==> src/rtl/instr_encoder.sv <==
// Packs eBPF field bundles into 64-bit instruction words; LD_IMM64 takes two output slots.
// Optional range checking of off/imm is built when ENC_RANGE_CHECK_EN is defined.
module instr_encoder #(
   parameter logic [7:0]  WIDE_OP = 8'h18,
   parameter int unsigned CNT_W   = 32
) (
   input  logic             clk,
   input  logic             rst,
   input  logic             in_valid,
   output logic             in_ready,
   input  logic [7:0]       in_op,
   input  logic [3:0]       in_dst,
   input  logic [3:0]       in_src,
   input  logic [63:0]      in_off,
   input  logic [63:0]      in_imm,
   output logic             out_valid,
   input  logic             out_ready,
   output logic [63:0]      out_data,
   output logic             out_last,
   output logic             out_err,
   output logic [CNT_W-1:0] icount
);

   typedef enum logic [1:0] {StIdle, StLo, StHi} state_e;

   state_e           state_q, state_d;
   logic [63:0]      word0_q;
   logic [31:0]      hi_q;
   logic             wide_q;
   logic             err_q;
   logic [CNT_W-1:0] icount_q;
   logic             accept;

   assign accept = in_valid & in_ready;
   assign icount = icount_q;

   // in_ready only depends on registered state and out_ready, never on in_valid
   always_comb begin
      in_ready = 1'b0;
      case (state_q)
         StIdle:  in_ready = 1'b1;
         StLo:    in_ready = out_ready & ~wide_q;
         StHi:    in_ready = out_ready;
         default: in_ready = 1'b0;
      endcase
   end

   always_ff @(posedge clk or posedge rst) begin
      if (rst) begin
         state_q <= StIdle;
      end else begin
         state_q <= state_d;
      end
   end

   always_comb begin
      state_d = state_q;
      case (state_q)
         StIdle: begin
            if (accept) state_d = StLo;
         end
         StLo: begin
            if (out_ready) begin
               if (wide_q)      state_d = StHi;
               else if (accept) state_d = StLo;
               else             state_d = StIdle;
            end
         end
         StHi: begin
            if (out_ready) state_d = accept ? StLo : StIdle;
         end
         default: state_d = StIdle;
      endcase
   end

   always_comb begin
      out_valid = 1'b0;
      out_data  = 64'h0;
      out_last  = 1'b0;
      out_err   = 1'b0;
      case (state_q)
         StLo: begin
            out_valid = 1'b1;
            out_data  = word0_q;
            out_last  = ~wide_q;
            out_err   = err_q;
         end
         StHi: begin
            out_valid = 1'b1;
            out_data  = {hi_q, 32'h0};
            out_last  = 1'b1;
         end
         default: ;
      endcase
   end

   // Both halves are captured at accept so the source may move on immediately
   always_ff @(posedge clk or posedge rst) begin
      if (rst) begin
         word0_q <= 64'h0;
         hi_q    <= 32'h0;
         wide_q  <= 1'b0;
      end else if (accept) begin
         word0_q <= {in_imm[31:0], in_off[15:0], in_src, in_dst, in_op};
         hi_q    <= in_imm[63:32];
         wide_q  <= (in_op == WIDE_OP);
      end
   end

`ifdef ENC_RANGE_CHECK_EN
   logic off_ok, imm_ok;

   assign off_ok = (&in_off[63:15]) | ~(|in_off[63:15]);
   assign imm_ok = (&in_imm[63:31]) | ~(|in_imm[63:31]) | (in_op == WIDE_OP);

   always_ff @(posedge clk or posedge rst) begin
      if (rst) begin
         err_q <= 1'b0;
      end else if (accept) begin
         err_q <= ~(off_ok & imm_ok);
      end
   end
`else
   logic unused_off;

   assign unused_off = ^in_off[63:16];
   assign err_q      = 1'b0;
`endif

   always_ff @(posedge clk or posedge rst) begin
      if (rst) begin
         icount_q <= '0;
      end else if (out_valid & out_ready & out_last) begin
         icount_q <= icount_q + CNT_W'(1);
      end
   end

endmodule
==> config.mk <==
export PLATFORM = asap7
export DESIGN_NAME = instr_encoder
export DESIGN_NICKNAME = d
export VERILOG_FILES = /design/src/rtl/instr_encoder.sv
export SDC_FILE = /design/constraint.sdc
export NUM_CORES = 1
export LEC_CHECK = 0
export BUFFER_PORTS_ARGS = -buffer_cell BUFx3_ASAP7_75t_R
export CAP_MARGIN = 10
export CORE_MARGIN = 3
export CORE_UTILIZATION = 35
export CORNER = BC
export CTS_CLUSTER_DIAMETER = 8
export CTS_CLUSTER_SIZE = 16
export DETAILED_ROUTE_END_ITERATION = 7
export PLACE_DENSITY = 0.62
export SLEW_MARGIN = 40
export SYNTH_ARGS = -nofsm -noshare
export SYNTH_HDL_FRONTEND = slang
export SYNTH_SLANG_ARGS = --single-unit
==> constraint.sdc <==
# times in ps, capacitances in fF
create_clock -name clk -period 350 [get_ports clk]
set_input_delay 70 -clock clk [delete_from_list [all_inputs] [get_ports clk]]
set_output_delay 70 -clock clk [all_outputs]
set_load 5 [all_outputs]
==> results of run 1 <==
[worst paths after layout]
path                            start           end  slack [ps]  depth (start not counted)
hold reg to reg            icount[25]    icount[25]          48                          2
setup / recovery           state_q[1]  out_data[57]          22                          5
min in group clk            out_ready    state_q[1]          17                          2
hold / removal                    rst      hi_q[10]          16                          2
setup reg to reg            icount[4]    icount[29]          87                          5
max in group asynchronous         rst       hi_q[2]         262                          3
[registers in the layout, summed over array words and instances, names as in the netlist]
register / count
word0_q: 64
state_q: 2
wide_q: 1
icount: 32
hi_q: 32
[power breakdown]
group	total, mW	internal, mW	switching (mW)
combinational	0.613	0.291	0.321
clock	0.592	0.342	0.250
sequential	0.712	0.617	0.0956
total	1.92	1.25	0.667
[cell families (layout without fill, tap and decap cells)]
| kind of cell | count (synthesis) | in the layout | share of synthesized area |
|---|---|---|---|
| AND/OR/NAND/NOR | 195 | 195 | 0.1916 |
| AO/OA/AOI/OAI | 138 | 138 | 0.1681 |
| flip-flops | 131 | 131 | 0.5380 |
| buffers and inverters | 77 | 285 | 0.04897 |
| XOR/XNOR | 30 | 30 | 0.05244 |
| other | 2 | 132 | 0.0009477 |
[through the flow]
stage / cell area (um2) / power, mW / util
after CTS: 123.1 / 1.938 / 0.4769
after detailed placement: 118.1 / 1.344 / 0.4577
after floorplan: 97.99 / 1.151 / -
after global placement: 118.1 / 1.342 / 0.4577
after global routing: 123.4 / 1.983 / 0.4782
final: 123.4 / 1.917 / 0.4782
[cells in the mapped netlist (all sizes together) (3+ instances only)]
cell type / number
NOR2: 37
BUF: 38
NAND2: 101
OAI21: 3
XNOR2: 30
OR3: 19
INV: 39
OR2: 7
OR4: 14
OAI22: 32
AO21: 4
OR5: 14
OA21: 97
DFFASRHQN: 131
[metal layers]
layer,routed length [um],track usage,up-vias
M1,-,-,2433
M2,915,0.1234,3636
M3,964,0.09375,361
M4,341,0.04216,116
M5,228,0.03553,0
M6,0,0,0
M7,0,0,-
[area by class of cell]
type	instances	share of cell area
Tie cell	132	0.04679
Sequential cell	131	0.4024
Timing Repair Buffer	215	0.1590
Inverter	39	0.01406
Clock buffer	21	0.03308
Clock inverter	10	0.007089
Multi-Input combinational cell	363	0.3097
Tap cell	118	0.02788
==> metrics, run 1 <==
run status finished clean; first-pass GRT wire length 3650 um; setup TNS 0 ps; synthesized area 92.31 um2; DRC violation count after routing 0; die footprint 494.6 um2; clock buffers created by TritonCTS 17; fraction of the yosys area taken by sequential cells 0.5380; worst-path cell chain INVx1 > NAND2x2 > BUFx3 > OAI22x1 > BUFx3; number of antenna diodes 0; post-synth top area cell DFFASRHQNx1_ASAP7_75t_R; proportion of register bits with asynchronous set or reset after synthesis 1.000; leading post-synthesis cells by cell area DFFASRHQNx1_ASAP7_75t_R (54%), OA21x2_ASAP7_75t_R (11%), NAND2x1_ASAP7_75t_R (9.6%); HPWL after detailed placement 1898 um; worst path setup slack after routing 22.48 ps; final-report max-slew violation count 0; total global routing overflow 0; delay contributed by the slowest stage of the critical path 52 ps; DRT antenna net count 0; drt wl/cell 2.380 um; number of nets in the finished design 1047; final WL 2449 um; share of the cycle needed by the critical path after routing 0.9358; vias in the first global route 6000; Arr. time, crit path 258 ps; flop and latch count out of synthesis 131; Fin. Hold Viols 0; number of placement rows 59; count of non-filler cells in the finished layout 1029; sequential standard cell area 49.66 um2; buffer cell driving the clock tree root BUFx4_ASAP7_75t_R; number of failing setup endpoints in the final timing report 0; standby leakage power 62.59 nW; area share of the leading cell type in the synthesized netlist 0.5380; CTS resizes 0; category of the worst setup path capture point primary output; CP most frequent cell BUFx3_ASAP7_75t_R; clock sink count 131; latest clock arrival within the worst-skew pair 63 ps; prevailing post-synth register cell DFFASRHQNx1_ASAP7_75t_R; DRT iter0 DRCs 143; post-synthesis cell type count 23; Pre-Repair DR Iteration Count 4; category of the critical setup timing path reg2out; buffer and inverter count on the worst path 3; average cell area after synthesis 0.1611 um2; Setup Fix Bufs, Post-CTS 0; starting utilization of the core area 0.3577; maximum number of pins on one net before global-route repair 64; area occupied by multi-input gates 38.21 um2; floorplan core area 258.1 um2; worst IR drop on VDD 4982 uV; critical path launch point type flop; CTS clk-pin slew, worst paths 12 ps; Synth-to-Final Area Change 33.69%; highest clock rate 3053 MHz; cell count after placement 997; Tightest Hold Check Type in2async; most frequent standard cell in the layout excluding fill and tap cells BUFx3_ASAP7_75t_R; worst endpoint required time 280 ps; crit path time final 327.5 ps; overall via count from detail_route 6546; kind of cell adding the most delay to the critical path buffers and inverters; yosys synthesis warning count 1; slowest library cell on the worst path DFFASRHQNx1_ASAP7_75t_R; PD cells 15530 nW/um2; cell count after synthesis 573; routability congestion estimate 0.5232; count of pins on the block boundary 248; input/output buffers 198; maximum number of buffers from clock root to sink 2; H-tree level count 4; Worst Max-Slew Pin Slew 78.61 ps; most frequent cells in the layout BUFx3_ASAP7_75t_R (209), DFFASRHQNx1_ASAP7_75t_R (131), TIEHIx1_ASAP7_75t_R (131), NAND2x1_ASAP7_75t_R (98), OA21x2_ASAP7_75t_R (97); clock tree from TritonCTS built; Layout Skew 4.978 ps; CTS Hold Bufs 0; unrepaired setup endpoints after global routing no; global-route usage over all layers 0.05884; number of max-capacitance violations reported 0; final-layout worst hold slack 15.70 ps; floorplan die width 22.24 um; share of cells above drive strength 1 0.4204; pre-CTS setup slack 87.52 ps; Vert. Die Dim 22.24 um; Max FO, Critical Path 17; worst rel slew slack 0.7543; Filler Cells Inserted 1333; vias per inst 6.362
(Power assumes the default switching activity.)
==> run 2, diff against run 1 <==
Settings changed: PLACE_DENSITY 0.62 to 0.6.
Clock period 350 ps to 390 ps, I/O delays scaled along.
==> metrics, run 2 (synthesis gave the netlist of run 1 again) <==
critical path launch point type flop; number of nets in the finished design 1039; maximum number of pins on one net before global-route repair 80; maximum number of buffers from clock root to sink 2; number of antenna diodes 0; starting utilization of the core area 0.3577; Vert. Die Dim 22.24 um; Arr. time, crit path 284 ps; DRT iter0 DRCs 191; Tightest Hold Check Type in2async; final WL 2492 um; share of the cycle needed by the critical path after routing 0.9272; setup TNS 0 ps; logic gate share of total power 0.318; most frequent cells in the layout BUFx3_ASAP7_75t_R (202), DFFASRHQNx1_ASAP7_75t_R (131), TIEHIx1_ASAP7_75t_R (131), NAND2x1_ASAP7_75t_R (98), OA21x2_ASAP7_75t_R (97); fraction of the core area covered by cells at the end of the flow 0.4767; worst endpoint required time 312 ps; reported net switching power 0.6272 mW; Layout Skew 5.324 ps; floorplan die width 22.24 um; latest clock arrival within the worst-skew pair 63 ps; first-pass GRT wire length 3697 um; final-report max-slew violation count 0; part of the power in the clock network 0.310; Fin. Hold Viols 0; Biggest register word0_q; flip-flop count of the largest register, all copies and words added 64; Crit Reg-Reg Startpoint icount[4]; worst rel slew slack 0.5158; drt wl/cell 2.438 um; unrepaired setup endpoints after global routing no; highest clock rate 2766 MHz; overall via count from detail_route 6554; CTS clk-pin slew, worst paths 13 ps; number of cell instances on the worst register-to-register path 5; clock buffers created by TritonCTS 17; FF-to-FF End icount[25]; total global routing overflow 0; number of max-capacitance violations reported 0; Synth-to-Final Area Change 33.28%; switching part of the total 0.3646; number of placement rows 59; CTS resizes 0; input/output buffers 198; sequential share of power 0.373; PD cells 13980 nW/um2; CTS Hold Bufs 0; vias in the first global route 6036; worst IR drop on VDD 4336 uV; share of cells above drive strength 1 0.4159; HPWL after detailed placement 1893 um; category of the worst setup path capture point primary output; Pre-Repair DR Iteration Count 4; worst setup slack for register-to-register paths 129 ps; P_int 1.093 mW; global-route usage over all layers 0.05953; clock tree from TritonCTS built; die footprint 494.6 um2; count of pins on the block boundary 248; Max FO, Critical Path 26; number of failing setup endpoints in the final timing report 0; DRC violation count after routing 0; clock sink count 131; most frequent standard cell in the layout excluding fill and tap cells BUFx3_ASAP7_75t_R; run status finished clean; vias per inst 6.413; Worst Max-Slew Pin Slew 154.9 ps; DRT antenna net count 0; Setup Fix Bufs, Post-CTS 0; buffer cell driving the clock tree root BUFx4_ASAP7_75t_R; category of the critical setup timing path reg2out; crit path time final 361.6 ps; H-tree level count 4; standby leakage power 61.21 nW; routability congestion estimate 0.5146; floorplan core area 258.1 um2
## run 2: changes by cell type in the layout (fill, tap and decap cells not counted)
cell	change
BUFx3_ASAP7_75t_R	-7
CKINVDCx5p33_ASAP7_75t_R	+3
INVx3_ASAP7_75t_R	-3
BUFx12_ASAP7_75t_R	-2
INVx5_ASAP7_75t_R	+2
BUFx16f_ASAP7_75t_R	-1
BUFx2_ASAP7_75t_R	-1
BUFx24_ASAP7_75t_R	-1
BUFx6f_ASAP7_75t_R	+1
CKINVDCx6p67_ASAP7_75t_R	+1
INVx4_ASAP7_75t_R	+1
## run 2: per-stage QoR
| step | total power [mW] | setup slack, ps | instance area [um2] | hold slack (ps) | std cells |
|---|---|---|---|---|---|
| 2_1_floorplan | 1.033 | 68.09 | 97.99 | 48.42 | 703 |
| 3_3_place_gp | 1.203 | 94.88 | 117.2 | 46.25 | 990 |
| 3_5_place_dp | 1.204 | 95.56 | 117.2 | 47.48 | 990 |
| 4_1_cts | 1.737 | 33.19 | 123.0 | 21.21 | 1022 |
| 5_1_grt | 1.780 | 18.45 | 123.0 | 18.45 | 1022 |
| 6_report | 1.720 | 28.41 | 123.0 | 20.70 | 1022 |
## run 2: how the worst max path moves through the flow
stage                     cells after the start  slack [ps]            to        from
after floorplan                               1          68       hi_q[0]         rst
after global placement                        6          95    icount[24]   out_ready
after detailed placement                      6          96    icount[24]   out_ready
after CTS                                     5          33  out_data[59]  state_q[0]
after global routing                          5          18  out_data[32]  state_q[0]
final                                         5          28  out_data[59]  state_q[0]
## run 2: final cells by class
class | instances | area [um2]
tie cells | 132 | 5.774
clock buffers | 18 | 3.543
flip-flops and latches | 131 | 49.66
fillers | 1379 | 135.0
clock inverters | 14 | 2.260
well taps | 118 | 3.441
inverters | 39 | 1.735
repair buffers | 207 | 18.40
multi-input cells | 363 | 38.21
## run 2: power by group through the flow
stage | Combinational, mW | Sequential [mW] | Clock [mW]
floorplan | 0.387 | 0.646 | 0
global placement | 0.553 | 0.650 | 0
detailed placement | 0.553 | 0.651 | 0
CTS | 0.555 | 0.641 | 0.541
global route | 0.574 | 0.647 | 0.559
finish | 0.546 | 0.641 | 0.533
## run 2: layer usage
layer | wire length, um | GRT usage | vias to the layer above
M1 | - | - | 2417
M2 | 890 | 0.1209 | 3658
M3 | 1012 | 0.09509 | 368
M4 | 384 | 0.04977 | 109
M5 | 204 | 0.03263 | 2
M6 | 0 | 0 | 0
M7 | 0 | 0 | -
## run 2: critical path: stages (launching register included)
cell                     delay (ps)
DFFASRHQNx1_ASAP7_75t_R          55
INVx1_ASAP7_75t_R                18
NAND2x2_ASAP7_75t_R              48
BUFx6f_ASAP7_75t_R               36
OAI22x1_ASAP7_75t_R              13
BUFx3_ASAP7_75t_R                22
==> run 3, diff against run 2 <==
Settings changed: CORE_UTILIZATION 35 to 56, CTS_BUF_LIST set to BUFx16f_ASAP7_75t_R, PLACE_DENSITY 0.6 to 0.88.
==> metrics, run 3 (synthesis gave the netlist of run 1 again) <==
run status finished clean; drt wl/cell 2.413 um; DRT iter0 DRCs 144; unrepaired setup endpoints after global routing no; CP most frequent cell BUFx3_ASAP7_75t_R; fraction of the core area covered by cells at the end of the flow 0.7745; share of the cycle needed by the critical path after routing 0.8411; DRC violation count after routing 0; PD cells 15080 nW/um2; Layout Skew 6.843 ps; number of placement rows 46; routability congestion estimate 0.5633; worst IR drop on VDD 4802 uV; setup TNS 0 ps; vias per inst 6.672; clock buffers created by TritonCTS 17; final WL 2403 um; crit path time final 328.0 ps; count of pins on the block boundary 248; starting utilization of the core area 0.5807; H-tree level count 4; CTS Hold Bufs 0; floorplan core area 159.0 um2; die footprint 354.9 um2; instance area after placement 116.5 um2; Non-Filler Cell Area, Final 123.1 um2; HPWL after detailed placement 1879 um; global-route usage over all layers 0.08033; terminating pin of the worst hold path state_q[1]; Biggest register word0_q; critical path launch point type flop; input/output buffers 198; latest clock arrival within the worst-skew pair 49 ps; final-layout worst hold slack 41.13 ps; worst endpoint required time 312 ps; maximum number of buffers from clock root to sink 2; delay contributed by the slowest stage of the critical path 55 ps; Filler Cells Inserted 707; most frequent standard cell in the layout excluding fill and tap cells BUFx3_ASAP7_75t_R; clock tree from TritonCTS built; worst-path cell chain INVx1 > NAND2x2 > BUFx3 > OAI22x1 > BUFx3; logic gate share of total power 0.295; part of the power in the clock network 0.358; clock sink count 131; final total power 1.857 mW; overall via count from detail_route 6645; final-report max-slew violation count 0; min-delay src out_ready; Arr. time, crit path 250 ps; Setup Fix Bufs, Post-CTS 0; P_int 1.229 mW; Tightest Hold Check Type in2reg; FF-to-FF End icount[29]; worst setup slack for register-to-register paths 124 ps; most frequent cells in the layout BUFx3_ASAP7_75t_R (201), DFFASRHQNx1_ASAP7_75t_R (131), TIEHIx1_ASAP7_75t_R (131), NAND2x1_ASAP7_75t_R (98), OA21x2_ASAP7_75t_R (97); maximum number of pins on one net before global-route repair 65; Vert. Die Dim 18.84 um; slowest library cell on the worst path DFFASRHQNx1_ASAP7_75t_R; kind of cell adding the most delay to the critical path buffers and inverters; number of cell instances on the worst register-to-register path 5; switching part of the total 0.3384; reported net switching power 0.6285 mW; number of antenna diodes 0; Synth-to-Final Area Change 33.38%; DRT antenna net count 0; worst rel slew slack 0.5152; flip-flop count of the largest register, all copies and words added 64; buffer and inverter count on the worst path 3; sequential share of power 0.347; Fin. Hold Viols 0; Crit Reg-Reg Startpoint icount[4]; number of nets in the finished design 1039; Max FO, Critical Path 23; category of the critical setup timing path reg2out; first-pass GRT wire length 3631 um; share of cells above drive strength 1 0.4159; buffer cell driving the clock tree root BUFx16f_ASAP7_75t_R; number of failing setup endpoints in the final timing report 0; highest clock rate 3048 MHz; Hold Path Cell Cnt 2; floorplan die width 18.84 um; CTS clk-pin slew, worst paths 10 ps; CTS resizes 0; Pre-Repair DR Iteration Count 3; category of the worst setup path capture point primary output; standby leakage power 63.22 nW; total global routing overflow 0; number of max-capacitance violations reported 0; vias in the first global route 6299; Worst Max-Slew Pin Slew 155.1 ps
## run 3: power groups by stage
stage	sequential, mW	clock [mW]	combinational [mW]
floorplan	0.646	0	0.387
global placement	0.647	0	0.545
detailed placement	0.650	0	0.551
CTS	0.644	0.666	0.553
global route	0.649	0.685	0.571
finish	0.644	0.665	0.548
## run 3: how the worst max path moves through the flow
stage                from            to  slack (ps)  cells after the start
2_1_floorplan         rst       hi_q[0]          68                      1
3_3_place_gp    out_ready    icount[28]         101                      6
3_5_place_dp    out_ready    icount[24]          98                      6
4_1_cts        state_q[0]  out_data[48]          63                      5
5_1_grt        state_q[0]  out_data[47]          52                      5
6_report       state_q[0]  out_data[50]          62                      5
## run 3: layout make-up
cell class	instances	area [um2]	area share
Timing Repair Buffer	207	18.46	0.1499
Multi-Input combinational cell	363	38.21	0.3104
Sequential cell	131	49.66	0.4034
Clock buffer	17	5.453	0.04429
Inverter	39	1.735	0.01409
Clock inverter	15	1.137	0.009237
Tap cell	92	2.683	0.02179
Tie cell	132	5.774	0.04690
## run 3: stage by stage
step / setup slack [ps] / instances
global placement: 101.1 / 964
floorplan: 68.09 / 703
detailed placement: 97.89 / 964
finish: 61.97 / 996
global route: 52.16 / 996
CTS: 62.93 / 996
## run 3: layer usage
layer / part of all wire / GRT usage / vias up / wire [um]
M4: 0.16 / 0.05811 / 129 / 386
M3: 0.45 / 0.1454 / 496 / 1072
M5: 0.090 / 0.04865 / 0 / 217
M7: 0 / 0 / - / 0
M2: 0.30 / 0.1471 / 3603 / 726
M1: - / - / 2417 / -
M6: 0 / 0 / 0 / 0
